<file path="src/rtl/bp_weight_scheduler_if.sv">
// Handshake and data bundle between the epoch scheduler and the network datapath/control.
// The master modport is the driving side (control plus datapath); the scheduler uses slave.
interface bp_weight_scheduler_if #(
  parameter int NUM_W   = 8,
  parameter int W_WIDTH = 8
);
  logic                       en_i;
  logic                       init_i;
  logic                       f_end_i;
  logic                       bp_done_i;
  logic [W_WIDTH-1:0]         bp_w_i;
  logic                       fwd_start_o;
  logic                       zero_loss_o;
  logic                       bp_start_o;
  logic [$clog2(NUM_W)-1:0]   bp_sel_o;
  logic [W_WIDTH-1:0]         bp_w_o;
  logic [NUM_W*W_WIDTH-1:0]   weights_o;
  logic [3:0]                 epoch_o;
  logic                       busy_o;
  logic                       done_o;
  logic                       err_o;

  modport master (
    output en_i, init_i, f_end_i, bp_done_i, bp_w_i,
    input  fwd_start_o, zero_loss_o, bp_start_o, bp_sel_o, bp_w_o,
           weights_o, epoch_o, busy_o, done_o, err_o
  );

  modport slave (
    input  en_i, init_i, f_end_i, bp_done_i, bp_w_i,
    output fwd_start_o, zero_loss_o, bp_start_o, bp_sel_o, bp_w_o,
           weights_o, epoch_o, busy_o, done_o, err_o
  );
endinterface

</file>
<file path="src/rtl/bp_weight_scheduler.sv">
// Epoch sequencer for the 4-8-1 net: forward pass, then one shared backprop unit stepped over
// every hidden-to-output weight. It also owns the weight file.
//   state       | meaning
//   S_IDLE      | waiting for init_i
//   S_FWD       | fwd_start_o pulse
//   S_FWD_WAIT  | waiting for f_end_i (watchdog running)
//   S_BP_ISSUE  | bp_start_o pulse for weight idx
//   S_BP_WAIT   | waiting for bp_done_i, then commit weight idx (watchdog running)
//   S_EPOCH_END | zero_loss_o pulse, epoch count advance
//   S_DONE      | all epochs run, waiting for init_i to drop
module bp_weight_scheduler #(
  parameter int NUM_W   = 8,
  parameter int W_WIDTH = 8,
  parameter int EPOCHS  = 16,
  parameter int TIMEOUT = 255
) (
  input logic                   clk_i,
  input logic                   rst_i,
  bp_weight_scheduler_if.slave  bus
);
  localparam int IW  = $clog2(NUM_W);
  localparam int WDW = $clog2(TIMEOUT + 1);

  typedef enum logic [2:0] {
    S_IDLE, S_FWD, S_FWD_WAIT, S_BP_ISSUE, S_BP_WAIT, S_EPOCH_END, S_DONE
  } state_e;

  state_e             state_q, state_d;
  logic [IW-1:0]      idx_q, idx_d;
  logic [3:0]         epoch_q, epoch_d;
  logic [WDW-1:0]     wd_q, wd_d;
  logic               err_q, err_d;
  logic [W_WIDTH-1:0] weight_q [NUM_W];
  logic [W_WIDTH-1:0] weight_d [NUM_W];
  logic [4:0]         epoch_inc;

  always_ff @(posedge clk_i or posedge rst_i) begin
    if (rst_i) begin
      state_q <= S_IDLE;
      idx_q   <= '0;
      epoch_q <= '0;
      wd_q    <= '0;
      err_q   <= 1'b0;
      for (int k = 0; k < NUM_W; k++) weight_q[k] <= W_WIDTH'(k + 1);
    end else begin
      state_q  <= state_d;
      idx_q    <= idx_d;
      epoch_q  <= epoch_d;
      wd_q     <= wd_d;
      err_q    <= err_d;
      weight_q <= weight_d;
    end
  end

  // Watchdog is a down-counter loaded on entry to a wait state; expiry at zero.
  // A same-cycle bp_done_i is checked first so a late completion still commits.
  always_comb begin
    state_d   = state_q;
    idx_d     = idx_q;
    epoch_d   = epoch_q;
    wd_d      = wd_q;
    err_d     = err_q;
    weight_d  = weight_q;
    epoch_inc = {1'b0, epoch_q} + 5'd1;
    if (bus.en_i) begin
      case (state_q)
        S_IDLE: if (bus.init_i) begin
          state_d = S_FWD;
          idx_d   = '0;
          epoch_d = '0;
          err_d   = 1'b0;
        end
        S_FWD: begin
          state_d = S_FWD_WAIT;
          wd_d    = WDW'(TIMEOUT - 1);
        end
        S_FWD_WAIT: begin
          if (bus.f_end_i) begin
            state_d = S_BP_ISSUE;
            idx_d   = '0;
          end else if (wd_q == '0) begin
            state_d = S_IDLE;
            err_d   = 1'b1;
          end else begin
            wd_d = wd_q - 1'b1;
          end
        end
        S_BP_ISSUE: begin
          state_d = S_BP_WAIT;
          wd_d    = WDW'(TIMEOUT - 1);
        end
        S_BP_WAIT: begin
          if (bus.bp_done_i) begin
            weight_d[idx_q] = bus.bp_w_i;
            if (idx_q == IW'(NUM_W - 1)) begin
              state_d = S_EPOCH_END;
            end else begin
              idx_d   = idx_q + 1'b1;
              state_d = S_BP_ISSUE;
            end
          end else if (wd_q == '0) begin
            state_d = S_IDLE;
            err_d   = 1'b1;
          end else begin
            wd_d = wd_q - 1'b1;
          end
        end
        S_EPOCH_END: begin
          epoch_d = epoch_inc[3:0];
          state_d = (epoch_inc == 5'(EPOCHS)) ? S_DONE : S_FWD;
        end
        S_DONE: if (!bus.init_i) state_d = S_IDLE;
        default: state_d = S_IDLE;
      endcase
    end
  end

  assign bus.fwd_start_o = bus.en_i && (state_q == S_FWD);
  assign bus.bp_start_o  = bus.en_i && (state_q == S_BP_ISSUE);
  assign bus.zero_loss_o = bus.en_i && (state_q == S_EPOCH_END);
  assign bus.busy_o      = (state_q != S_IDLE) && (state_q != S_DONE);
  assign bus.done_o      = (state_q == S_DONE);
  assign bus.err_o       = err_q;
  assign bus.epoch_o     = epoch_q;
  assign bus.bp_sel_o    = idx_q;
  assign bus.bp_w_o      = weight_q[idx_q];

  always_comb begin
    bus.weights_o = '0;
    for (int k = 0; k < NUM_W; k++) bus.weights_o[k*W_WIDTH +: W_WIDTH] = weight_q[k];
  end
endmodule
</file>
<file path="src/flat_wrapper.sv">
// flat-port wrapper written by rule: the top's interface ports become plain ports
module bp_weight_scheduler_flat 
#(
  parameter int NUM_W   = 8,
  parameter int W_WIDTH = 8,
  parameter int EPOCHS  = 16,
  parameter int TIMEOUT = 255
)
  (clk_i, rst_i, bus_en_i, bus_init_i, bus_f_end_i, bus_bp_done_i, bus_bp_w_i, bus_fwd_start_o, bus_zero_loss_o, bus_bp_start_o, bus_bp_sel_o, bus_bp_w_o, bus_weights_o, bus_epoch_o, bus_busy_o, bus_done_o, bus_err_o);
  bp_weight_scheduler_if #(.NUM_W(NUM_W), .W_WIDTH(W_WIDTH)) bus_i ();
  input logic clk_i;
  input logic rst_i;
  input wire logic [$bits(bus_i.en_i)-1:0] bus_en_i;
  input wire logic [$bits(bus_i.init_i)-1:0] bus_init_i;
  input wire logic [$bits(bus_i.f_end_i)-1:0] bus_f_end_i;
  input wire logic [$bits(bus_i.bp_done_i)-1:0] bus_bp_done_i;
  input wire logic [$bits(bus_i.bp_w_i)-1:0] bus_bp_w_i;
  output wire logic [$bits(bus_i.fwd_start_o)-1:0] bus_fwd_start_o;
  output wire logic [$bits(bus_i.zero_loss_o)-1:0] bus_zero_loss_o;
  output wire logic [$bits(bus_i.bp_start_o)-1:0] bus_bp_start_o;
  output wire logic [$bits(bus_i.bp_sel_o)-1:0] bus_bp_sel_o;
  output wire logic [$bits(bus_i.bp_w_o)-1:0] bus_bp_w_o;
  output wire logic [$bits(bus_i.weights_o)-1:0] bus_weights_o;
  output wire logic [$bits(bus_i.epoch_o)-1:0] bus_epoch_o;
  output wire logic [$bits(bus_i.busy_o)-1:0] bus_busy_o;
  output wire logic [$bits(bus_i.done_o)-1:0] bus_done_o;
  output wire logic [$bits(bus_i.err_o)-1:0] bus_err_o;
  assign bus_i.en_i = bus_en_i;
  assign bus_i.init_i = bus_init_i;
  assign bus_i.f_end_i = bus_f_end_i;
  assign bus_i.bp_done_i = bus_bp_done_i;
  assign bus_i.bp_w_i = bus_bp_w_i;
  assign bus_fwd_start_o = bus_i.fwd_start_o;
  assign bus_zero_loss_o = bus_i.zero_loss_o;
  assign bus_bp_start_o = bus_i.bp_start_o;
  assign bus_bp_sel_o = bus_i.bp_sel_o;
  assign bus_bp_w_o = bus_i.bp_w_o;
  assign bus_weights_o = bus_i.weights_o;
  assign bus_epoch_o = bus_i.epoch_o;
  assign bus_busy_o = bus_i.busy_o;
  assign bus_done_o = bus_i.done_o;
  assign bus_err_o = bus_i.err_o;
  bp_weight_scheduler #(.NUM_W(NUM_W), .W_WIDTH(W_WIDTH), .EPOCHS(EPOCHS), .TIMEOUT(TIMEOUT)) u_core (.clk_i(clk_i), .rst_i(rst_i), .bus(bus_i));
endmodule
</file>
<file path="config.mk">
export PLATFORM = ihp-sg13g2
export DESIGN_NAME = bp_weight_scheduler_flat
export DESIGN_NICKNAME = d
export VERILOG_FILES = /design/src/rtl/bp_weight_scheduler_if.sv /design/src/rtl/bp_weight_scheduler.sv /design/src/flat_wrapper.sv
export SDC_FILE = /design/constraint.sdc
export NUM_CORES = 1
export LEC_CHECK = 0
export ABC_AREA = 1
export ABC_CLOCK_PERIOD_IN_PS = 2400
export BUFFER_PORTS_ARGS = -buffer_cell sg13g2_buf_2
export CAP_MARGIN = 20
export CORE_ASPECT_RATIO = 0.5
export CORE_UTILIZATION = 54
export CTS_CLUSTER_DIAMETER = 150
export DETAILED_ROUTE_END_ITERATION = 12
export PLACE_DENSITY = 0.91
export RECOVER_POWER = 50
export SYNTH_ARGS = -nofsm -noshare
export SYNTH_HDL_FRONTEND = slang
export SYNTH_SLANG_ARGS = --single-unit
</file>
<file path="constraint.sdc">
create_clock -name clk_i -period 2.4 [get_ports clk_i]
set_input_delay 0.48 -clock clk_i [delete_from_list [all_inputs] [get_ports clk_i]]
set_output_delay 0.48 -clock clk_i [all_outputs]
set_load 0.01 [all_outputs]
</file>
## Word-level counts from Yosys, hierarchy flattened

Index checks and enable logic that the tools add are counted.

| operators by class | value |
|---|---|
| add/sub/neg operators | 3 |
| multipliers | 0 |
| divide/modulo/power cells | 0 |
| $lt $le $gt $ge | 2 |
| equal/unequal tests | 16 |
| shift operators | 0 |
| mux-type cells | 30 |
| bitwise operators | 1 |
| reduce and logical (&&, ||, !) cells | 18 |

Operator list:

| operator | count |
|---|---|
| bitwise mux 64 bit | 1 |
| 2-to-1 mux 8 bit | 6 |
| 2-to-1 mux 3 bit | 11 |
| binary-select mux 8 bit (select 3 bit) | 1 |
| demux 8 bit (select 3 bit) | 1 |
| one-hot mux 8 bit (3 select lines) | 1 |
| one-hot mux 3 bit (7 select lines) | 1 |
| inequality test 2 bit, second input constant | 7 |
| == test 3 bit, second input constant | 4 |
| one-hot mux 3 bit (3 select lines) | 1 |
| AND reduction 3 bit | 3 |
| nonzero test 3 bit | 3 |
| zero test 8 bit | 1 |
| one-hot mux 4 bit (2 select lines) | 1 |
| subtractor 8 x 1 -> 8 bit, second input constant | 1 |
| == test 3 x 2 -> 1 bit, second input constant | 2 |
| AND reduction 6 bit | 1 |
| adder 4 x 1 -> 5 bit, second input constant | 1 |
| == test 5 bit, second input constant | 1 |
| logical AND 1 bit | 5 |
| AND reduction 5 bit | 1 |
| >= comparator 4 bit, second input constant | 1 |
| less-than comparator 4 x 1 -> 1 bit, second input constant | 1 |
| 2-to-1 mux 1 bit | 4 |
| 10 further kinds | 10 |

| storage, ports and cells | value |
|---|---|
| register bits | 83 |
| latch bits | 0 |
| RAM bits | 0 |
| bits in read-only memories | 0 |
| input port bits | 14 |
| output and inout port bits | 85 |
| logic and storage cells | 83 |
| memories | 0 |

## Logic depth before layout (Yosys ltp)

Gate-level depths: netlist of the first run.

| logic depth | value |
|---|---|
| depth in word-level cells | 6 |
| depth in mapped cells | 11 |
| depth with buffers taken out | 10 |

## Worst setup path after synthesis of the first run

OpenSTA, ideal clock, no wires.

| path | value |
|---|---|
| path kind | register to output |
| from | register u_core.idx_q[0] (netlist: u_core.bus.bp_sel_o[0]) |
| to | output port bus_bp_w_o[0] |
| data arrival time | 841 ps |
| data required time | 1920 ps |
| path slack | 1079 ps |
| stages on the path, launching flop included | 6 |
| path buffers | 1 |
| path through | dfrbpq_1 buf_2 nand2_1 nor2_1 a22oi_1 nand4_1 |

| on the way | value |
|---|---|
| cells in the longest elaborated chain, start to end | 4 |

RTL lines:

| item | line | RTL |
|---|---|---|
| start: declaration | bp_weight_scheduler.sv:29 | `logic [IW-1:0] idx_q, idx_d;` |
| start signal: assignment | bp_weight_scheduler.sv:47 | `idx_q <= idx_d;` |
| inverter 3 -> 4 bit (implied by the code) | bp_weight_scheduler.sv:126 | `assign bus.bp_w_o = weight_q[idx_q];` |
| binary-select mux 8 bit (select 3 bit) | bp_weight_scheduler.sv:126 |  |
| 2-to-1 mux 8 bit (implied by the code) (2 in series) | bp_weight_scheduler.sv:126 |  |
| end: declaration | flat_wrapper.sv:22 | `output wire logic [$bits(bus_i.bp_w_o)-1:0] bus_bp_w_o;` |

No other way between the ends. The select of a mux whose other input is x is not followed.

## Final worst setup path of the first run

| path | value |
|---|---|
| from | register u_core.idx_q[0] (netlist: u_core.bus.bp_sel_o[0]) |
| to | output port bus_bp_w_o[6] |

Same word-level chain as after synthesis.

==> metrics, run 1 <==
fin crit share 0.812; H-tree levels 4; status finished with violations; Final Setup Violations 0; Multi-input gate area 2730 sq um; Max-Cap Viols 0; detailed-route via count 3884; Critical Path End Type primary output; #FFs+latches synth 83; Synthesis Warnings 1; CTS max path bufs 2; Netlist Area Pre-Place 7270 sq um; share of cells above drive strength 1 0.180; Reg power frac 0.491; CTS resizes 0; die footprint 23300 sq um; Peak VDD IR 18.6 mV; violation count after the first detailed-routing iteration 345; internal power 3910 uW; CTS tree built; Num Clock Sinks 83; setup total negative slack 0 ns; Achievable Freq 0.513 GHz; Metal4 WL 733 um; First-pass DRT Iterations 4; Worst-Margin Slew 0.585 ns; Mapped Nets 467; register area 4070 sq um; min-delay src u_core.bus.weights_o[17]; CTS Hold Bufs 0; row count 21; Mapped Avg Cell Area 16.0 sq um; Worst Path Required 1.92 ns; failing checks max-fanout violations; Comb power frac 0.236; post-CTS setup buffers 0; Fillers 610; Worst EP arrival 1.47 ns; most frequent cells in the layout nand2_1 (92), dfrbpq_1 (83), buf_1 (82); drt drc 0; Metal2 Wirelength 8910 um; antenna-violating nets left 0; # IOs 99; P_leak 0.312 uW; Clock power frac 0.273; most common cell after layout, fill and taps aside nand2_1; initial antenna violation count 0; CTS root buf buf_8; Setup crit start kind flip-flop; core area 13000 sq um; Post-Syn Instances 453; overall routing resource usage 0.0979; Final min period 1.95 ns; Well-Tap Cells 0; slew margin rel. 0.767; antenna cells 0; vias in the first global route 3815; post-DR vias/cell 6.40; Crit Path Class reg2out; Final Wtd Congestion 0.535; critical path fanouts, max 8; Die Y 117 um; Worst-path clk slew 0.03 ns; RSZ-0062 raised after global routing false; Synth-to-Final Area Change 24.0%; nets@finish 610; power after layout 5370 uW; routed len/inst 27.7 um; CP startpoint u_core.bus.bp_sel_o[0]; sw frac 0.272; final WL 16800 um; Final Hold Fails 0; switching power 1460 uW; Inserted Clock Buffers 17; pwr/cell area 596 nW/um^2; worst hold path class reg2reg; skew final 0.00322 ns; first-pass GRT wire length 26000 um; largest net degree at the start of global routing 17; sequential area share after synthesis 0.560; Die X 199 um; Initial Util 0.559; Synth cell types 19; port buffer count 98; aggregate global routing overflow 0; worst skew pair latency 0.29 ns; Metal3 wire len 7160 um; HPWL Detailed 12700 um; max-fanout violation count 1; RR Startpoint u_core.state_q[1]; Slew Limit Fails 0
Yosys cell counts:
| library cell | instances | area [sq um] |
|---|---|---|
| inv_2 | 2 | 14.5 |
| nand2_1 | 92 | 668 |
| buf_1 | 1 | 7.26 |
| nand4_1 | 17 | 185 |
| nor3_2 | 6 | 98.0 |
| nor2_2 | 2 | 21.8 |
| o21ai_1 | 76 | 689 |
| nand2_2 | 26 | 283 |
| a21oi_1 | 11 | 99.8 |
| nor2b_1 | 1 | 9.07 |
| a22oi_1 | 34 | 369 |
| nand3_1 | 13 | 118 |
| nor2_1 | 21 | 152 |
| dfrbpq_1 | 83 | 4070 |
| buf_8 | 1 | 23.6 |
| inv_1 | 51 | 278 |
| buf_2 | 5 | 45.4 |
| nor3_1 | 4 | 36.3 |
| buf_4 | 7 | 102 |
cells by family (layout without fill, tap and decap cells):
kind of cell / after synthesis / count (layout) / synth area share
and+or+nand+nor: 182 / 182 / 0.216
buffers and inverters: 67 / 221 / 0.0647
AOI/OAI and AO/OA: 121 / 121 / 0.159
DFF: 83 / 83 / 0.560
power by group through the flow:
stage                     combinational, uW  sequential, uW  clock [uW]
final                                  1270            2640        1470
after global placement                 1240            2640           0
after floorplan                         740            2640           0
after detailed placement               1290            2650           0
after global routing                   1410            2670        1540
after CTS                              1300            2640        1480
cell type report:
cell class | instances | share of cell area
clock inverters | 13 | 0.00785
clock buffers | 17 | 0.0831
flip-flops and latches | 83 | 0.451
multi-input cells | 303 | 0.303
inverters | 53 | 0.0324
repair buffers | 138 | 0.122
flip-flops by register name, summed over array words and instances, names as in the netlist:
name / flops
u_core.bus.bp_sel_o: 3
u_core.bus.weights_o: 64
u_core.bus.epoch_o: 4
u_core.wd_q: 8
u_core.state_q: 3
u_core.bus.err_o: 1
final timing paths:
kind | endpoint | cells after the start | slack, ns
min | u_core.bus.weights_o[17] | 2 | 0.29
min in group asynchronous | u_core.bus.weights_o[58] | 2 | 0.55
max reg2reg | u_core.bus.weights_o[32] | 8 | 0.63
max | bus_bp_w_o[6] | 6 | 0.45
min reg2reg | u_core.bus.weights_o[17] | 2 | 0.29
max in group asynchronous | u_core.bus.weights_o[28] | 4 | 1.31
per-stage QoR:
step,utilization,instances,area [sq um],hold WS [ns],setup WS (ns)
floorplan,-,453,7270,0.268,0.274
CTS,0.700,607,9090,0.293,0.440
global placement,0.637,577,8270,0.277,0.764
global route,0.694,607,9010,0.305,0.284
detailed placement,0.637,577,8270,0.283,0.670
finish,0.694,607,9010,0.293,0.451
worst max-delay path: stages (launching register included):
cell	delay [ns]
dfrbpq_1	0.29
nand2_1	0.13
nor2_1	0.18
buf_1	0.24
a22oi_1	0.13
nand4_1	0.10
buf_2	0.10
layer usage:
metal / part of all wire / GRT usage
Metal5: 0.0011 / 0
Metal4: 0.044 / 0.00191
Metal3: 0.43 / 0.148
Metal2: 0.53 / 0.254
Power figures use the tool's default switching activity.
==> run 2, diff against run 1 <==
- ABC_AREA: 1 -> 0
- ABC_CLOCK_PERIOD_IN_PS: 2400 -> 1600
- CORE_UTILIZATION: 54 -> 50
- PLACE_DENSITY: 0.91 -> 0.88
- clock period: 2.4 -> 1.6 ns (I/O delays scaled with it)
==> metrics, run 2 <==
post-DR vias/cell 7.10 (+11%); Fillers 697 (+14%); status finished with violations; Slew Limit Fails 0 (unchanged); pre-CTS WS 0.108 ns (-0.561 ns); Final min period 1.61 ns; Inserted Clock Buffers 17 (unchanged); die footprint 26400 sq um (+13%); share of cells above drive strength 1 0.243 (+0.0635); port buffer count 98 (unchanged); Crit Path Class reg2out; Post-Syn Instances 419 (-7.5%); hold slack final 0.222 ns (-0.0709 ns); RSZ-0062 raised after global routing true; Synth cell types 34 (+15); aggregate global routing overflow 0 (unchanged); worst skew pair latency 0.29 ns (about the same); top_reg_cell synth dfrbpq_1; antenna cells 0 (unchanged); Critical Path Max Stage Delay 0.22 ns (-0.07 ns); Final Setup Violations 3 (+3); Synth-to-Final Area Change 23.6%; critical path fanouts, max 6 (-2); most common cell after layout, fill and taps aside buf_2; Num Clock Sinks 83 (unchanged); Worst EP arrival 1.29 ns (-0.18 ns); pwr/cell area 872 nW/um^2 (+46%); cell at the slowest stage of the critical path dfrbpq_2; Synthesis Warnings 1 (unchanged); Mapped Nets 433 (-7.3%); row count 23 (+9.5%); Worst-Margin Slew 0.341 ns (-0.244 ns); failing checks max-fanout violations, negative setup slack; slew margin rel. 0.864 (+0.0975); fin crit share 1.01; Synth area leader dfrbpq_1; violation count after the first detailed-routing iteration 360 (+4.3%); largest net degree at the start of global routing 17 (unchanged); overall routing resource usage 0.0967 (-0.00118); Setup crit start kind flip-flop; Synth area leaders dfrbpq_1 (51%), mux2_1 (14%), o21ai_1 (4.7%); Worst Path Required 1.28 ns (-0.64 ns); HPWL Detailed 13300 um (+4.9%); core area 15400 sq um (+19%); # IOs 99 (unchanged); max reg flops 64 (unchanged); Well-Tap Cells 0 (unchanged); Final Hold Fails 0 (unchanged); final WL 20400 um (+21%); drt drc 0 (unchanged); P_leak 0.439 uW (+41%); skew final 0.00302 ns (-0.000198 ns); CTS tree built; Critical Path End Type primary output; worst hold path class in2reg; CTS max path bufs 2 (unchanged); CTS root buf buf_8; antenna-violating nets left 0 (unchanged); count leader, synth dfrbpq_1; Achievable Freq 0.620 GHz; Mapped Avg Cell Area 18.9 sq um (+18%); Worst-path clk slew 0.03 ns (about the same); first-pass GRT wire length 29000 um (+11%); vias in the first global route 3881 (+1.7%); Max-Cap Viols 0 (unchanged); area share of the largest cell type after synthesis 0.514 (-0.0461); detailed-route via count 4092 (+5.4%); nets@finish 579 (-5.1%); Peak VDD IR 12.2 mV (-34%); Netlist Area Pre-Place 7920 sq um (+9.0%); initial antenna violation count 0 (unchanged); sequential area share after synthesis 0.514 (-0.0461); Initial Util 0.513 (-0.0465); CP Cell Sequence buf_8 > buf_1 > mux2_1 > a22oi_1 > nand2_1 > o21ai_1 > o21ai_1 > buf_2; #FFs+latches synth 83 (unchanged); Final Wtd Congestion 0.469 (-12%); Die X 213 um (+7.0%); Die Y 124 um (+5.9%); routed len/inst 35.4 um (+28%); most frequent cells in the layout buf_2 (96), dfrbpq_1 (80), mux2_1 (59); Final WS setup -0.0117 ns (-0.463 ns); Most common cell on crit path o21ai_1; First-pass DRT Iterations 5 (+1); commonest cells in the netlist dfrbpq_1 (83), mux2_1 (59), o21ai_1 (41), nand2_1 (33), inv_1 (28); max-fanout violation count 1 (unchanged); H-tree levels 4 (unchanged)
[run 2: cell count changes after synthesis, moves of 7 or more]
cell      delta
mux2_1      +59
nand2_1     -59
o21ai_1     -35
nand2_2     -25
inv_1       -23
a22oi_1     -21
and2_1      +14
nand4_1     -14
buf_1       +11
nand2b_1    +10
a21oi_1      +9
mux4_1       +7
[run 2: where the power goes]
group / total, uW / switching [uW] / internal (uW)
clock network: 2240 / 721 / 1520
logic: 2420 / 1260 / 1160
registers: 3870 / 350 / 3520
[run 2: cell type report]
type,count,area [sq um],area share
Clock inverter,13,70.8,0.00723
Inverter,29,163,0.0167
Multi-Input combinational cell,277,3310,0.339
Sequential cell,83,4070,0.416
Timing Repair Buffer,157,1420,0.145
Clock buffer,17,749,0.0766
[run 2: worst max-delay path: cells and delay by family (launching register included)]
| family | cells | cell delay (ns) |
|---|---|---|
| AOI/OAI and AO/OA | 3 | 0.24 |
| buffers and inverters | 3 | 0.29 |
| DFF | 1 | 0.22 |
| muxes | 1 | 0.17 |
| and+or+nand+nor | 1 | 0.08 |
[run 2: worst paths after layout]
check	cells past startpoint	slack (ns)	startpoint	end
setup / recovery	8	-0.01	u_core.bus.bp_sel_o[2]	bus_bp_w_o[4]
hold / removal	2	0.22	bus_bp_w_i[0]	u_core.bus.weights_o[48]
setup reg to reg	6	0.13	u_core.bus.bp_sel_o[1]	u_core.bus.weights_o[62]
hold reg to reg	2	0.29	u_core.bus.weights_o[49]	u_core.bus.weights_o[49]
max in group asynchronous	4	0.72	rst_i	u_core.bus.weights_o[22]
min in group asynchronous	2	0.37	rst_i	u_core.bus.weights_o[12]
[run 2: logic make-up (layout without fill, tap and decap cells)]
kind of cell,after synthesis,after routing,synth area share
flip-flops,83,83,0.514
multiplexers,66,66,0.169
AO/OA/AOI/OAI,85,85,0.106
buffers and inverters,59,216,0.0701
AND/OR/NAND/NOR,126,126,0.141
[run 2: through the flow]
stage	power (uW)	TNS (ns)	util	instance area (sq um)	cells
global placement	5970	0	0.569	8790	537
floorplan	5190	0	-	7920	419
finish	8530	-0.0204	0.634	9790	576
CTS	8370	0	0.628	9700	571
detailed placement	6040	0	0.569	8790	537
global route	8850	-0.235	0.634	9790	576
[run 2: what timing repair did]
action | CTS | global route
pin swaps | 2 | 3
hold buffers | 0 | 0
gates cloned | 0 | 0
setup buffers | 4 | 5
gates resized for setup | 13 | 14
endpoints found under the setup margin | 6 | 9
[run 2: routing by layer]
layer | GRT usage | routed length [um] | vias up
Metal5 | 0 | 48 | -
Metal4 | 0.00269 | 1790 | 6
Metal3 | 0.141 | 8240 | 277
Metal2 | 0.256 | 10300 | 1974
Metal1 | - | - | 1835
==> run 3, diff against run 2 <==
- CORE_UTILIZATION: 50 -> 40
- PLACE_DENSITY: 0.88 -> 0.74
- SKIP_LAST_GASP: default -> 1
- SLEW_MARGIN: default -> 20
==> metrics, run 3 (same netlist as run 2, synthesis figures left out) <==
status finished with violations; failing checks max-fanout violations; aggregate global routing overflow 0 (unchanged); share of cells above drive strength 1 0.195 (-0.0480); antenna-violating nets left 0 (unchanged); cell at the slowest stage of the critical path dfrbpq_1; reg2reg setup slack 0.16 ns (+0.03 ns); port buffer count 98 (unchanged); die footprint 31500 sq um (+19%); Final Hold Fails 0 (unchanged); Crit Path Class reg2out; most frequent cells in the layout dfrbpq_1 (80), buf_2 (70), buf_1 (68); routed len/inst 30.8 um (-13%); Worst-Margin Slew 0.367 ns (+0.0261 ns); Initial Util 0.423 (-0.0901); skew final 0.00988 ns (+0.00686 ns); Die Y 134 um (+8.5%); fin crit share 0.971 (-0.0361); CTS root buf buf_8; Final Wtd Congestion 0.482 (+2.8%); overall routing resource usage 0.0739 (-0.0229); Metal4 WL 288 um (-84%); first-pass GRT wire length 26400 um (-8.9%); Worst-path clk slew 0.03 ns (about the same); HPWL Detailed 13400 um (+0.58%); worst skew pair latency 0.30 ns (about the same); Final WS setup 0.0460 ns (+0.0578 ns); critical path fanouts, max 8 (+2); largest net degree at the start of global routing 17 (unchanged); Final Setup Violations 0 (-3); Achievable Freq 0.644 GHz (+3.7%); Peak VDD IR 9.99 mV (-18%); Critical Path End Type primary output; pre-CTS WS 0.133 ns (+0.0244 ns); CP Cell Sequence inv_2 > nor2_2 > a221oi_1 > o21ai_1 > buf_2; most common cell after layout, fill and taps aside dfrbpq_1; placed inst area 8820 sq um (+0.33%); H-tree levels 4 (unchanged); post-DR vias/cell 6.35 (-11%); Final Core Density 0.514 (-0.119); max-fanout violation count 1 (unchanged); vias in the first global route 3623 (-6.6%); drt drc 0 (unchanged); Slew Limit Fails 0 (unchanged); Metal2 Wirelength 9760 um (-5.4%); detailed-route via count 3581 (-12%); core area 18700 sq um (+21%); Top Family by Delay on Critical Path buffers and inverters; max reg flops 64 (unchanged); Worst Path Required 1.28 ns (about the same); CTS tree built; CP bufs+invs 2 (-1); Inserted Clock Buffers 17 (unchanged); power after layout 8200 uW (-3.9%); Metal3 wire len 7340 um (-11%); Well-Tap Cells 0 (unchanged); Num Clock Sinks 83 (unchanged); nets@finish 567 (-2.1%); antenna cells 0 (unchanged); initial antenna violation count 0 (unchanged); pwr/cell area 851 nW/um^2 (-2.4%); fin area 9640 sq um (-1.5%); setup total negative slack 0 ns (+0.0204 ns); # IOs 99 (unchanged); Setup crit start kind flip-flop; P_leak 0.631 uW (+44%); row count 25 (+8.7%); Final min period 1.55 ns (-0.0578 ns); slew margin rel. 0.854 (-0.0104); Die X 234 um (+9.9%); violation count after the first detailed-routing iteration 240 (-33%); RSZ-0062 raised after global routing true; final WL 17400 um (-15%); Max-Cap Viols 0 (unchanged); Critical Path Max Stage Delay 0.26 ns (+0.04 ns); worst hold path class in2reg; First-pass DRT Iterations 4 (-1); CTS max path bufs 2 (unchanged); Synth-to-Final Area Change 21.7%; Worst EP arrival 1.23 ns (-0.06 ns)
run 3: changes by cell type in the layout (fill, tap and decap cells not counted), sizes merged:
cell	previous run	this run
buf	174	162
run 3: worst paths after layout:
check / startpoint / endpoint / cells past startpoint
setup / recovery: u_core.bus.bp_sel_o[0] / bus_bp_w_o[6] / 5
hold / removal: bus_bp_w_i[0] / u_core.bus.weights_o[32] / 2
setup reg to reg: u_core.state_q[0] / u_core.bus.weights_o[38] / 5
hold reg to reg: u_core.bus.weights_o[34] / u_core.bus.weights_o[34] / 2
max in group asynchronous: rst_i / u_core.bus.weights_o[54] / 4
min in group asynchronous: rst_i / u_core.bus.weights_o[36] / 2
run 3: metal layers:
metal   track usage  up-vias  share of wire
Metal5            0        -              0
Metal4            0        0          0.017
Metal3        0.113       61           0.42
Metal2        0.192     1702           0.56
Metal1            -     1818              -
run 3: cell type report:
class                      count  area, sq um
sequential                    83         4070
multi-input combinational    277         3310
timing repair buffer         145         1280
clock buffer                  17          749
clock inverter                13         70.8
fill                        1042         9100
inverter                      29          165
run 3: timing repair:
action / 4_1_cts / 5_1_grt
setup endpoints to repair: 6 / 10
pin swaps: 0 / 2
setup buffers: 0 / 1
hold endpoints to repair: 0 / 0
hold buffers: 0 / 0
gates resized for setup: 7 / 19
run 3: metrics by stage:
step	std cells	hold WS (ns)
2_1_floorplan	419	0.263
3_3_place_gp	533	0.274
3_5_place_dp	533	0.281
4_1_cts	563	0.192
5_1_grt	564	0.185
6_report	564	0.210
run 3: worst register-to-register path, stage delays in order (launching register included):
cell and delay, ns:
dfrbpq_1 0.22, nand2b_2 0.18, nor3_2 0.20, nand3_1 0.39
buf_2 0.19, mux2_1 0.14
run 3: power breakdown:
group	internal (uW)	switching, uW
logic	1060	1100
registers	3520	324
clock network	1520	680
total	6100	2100
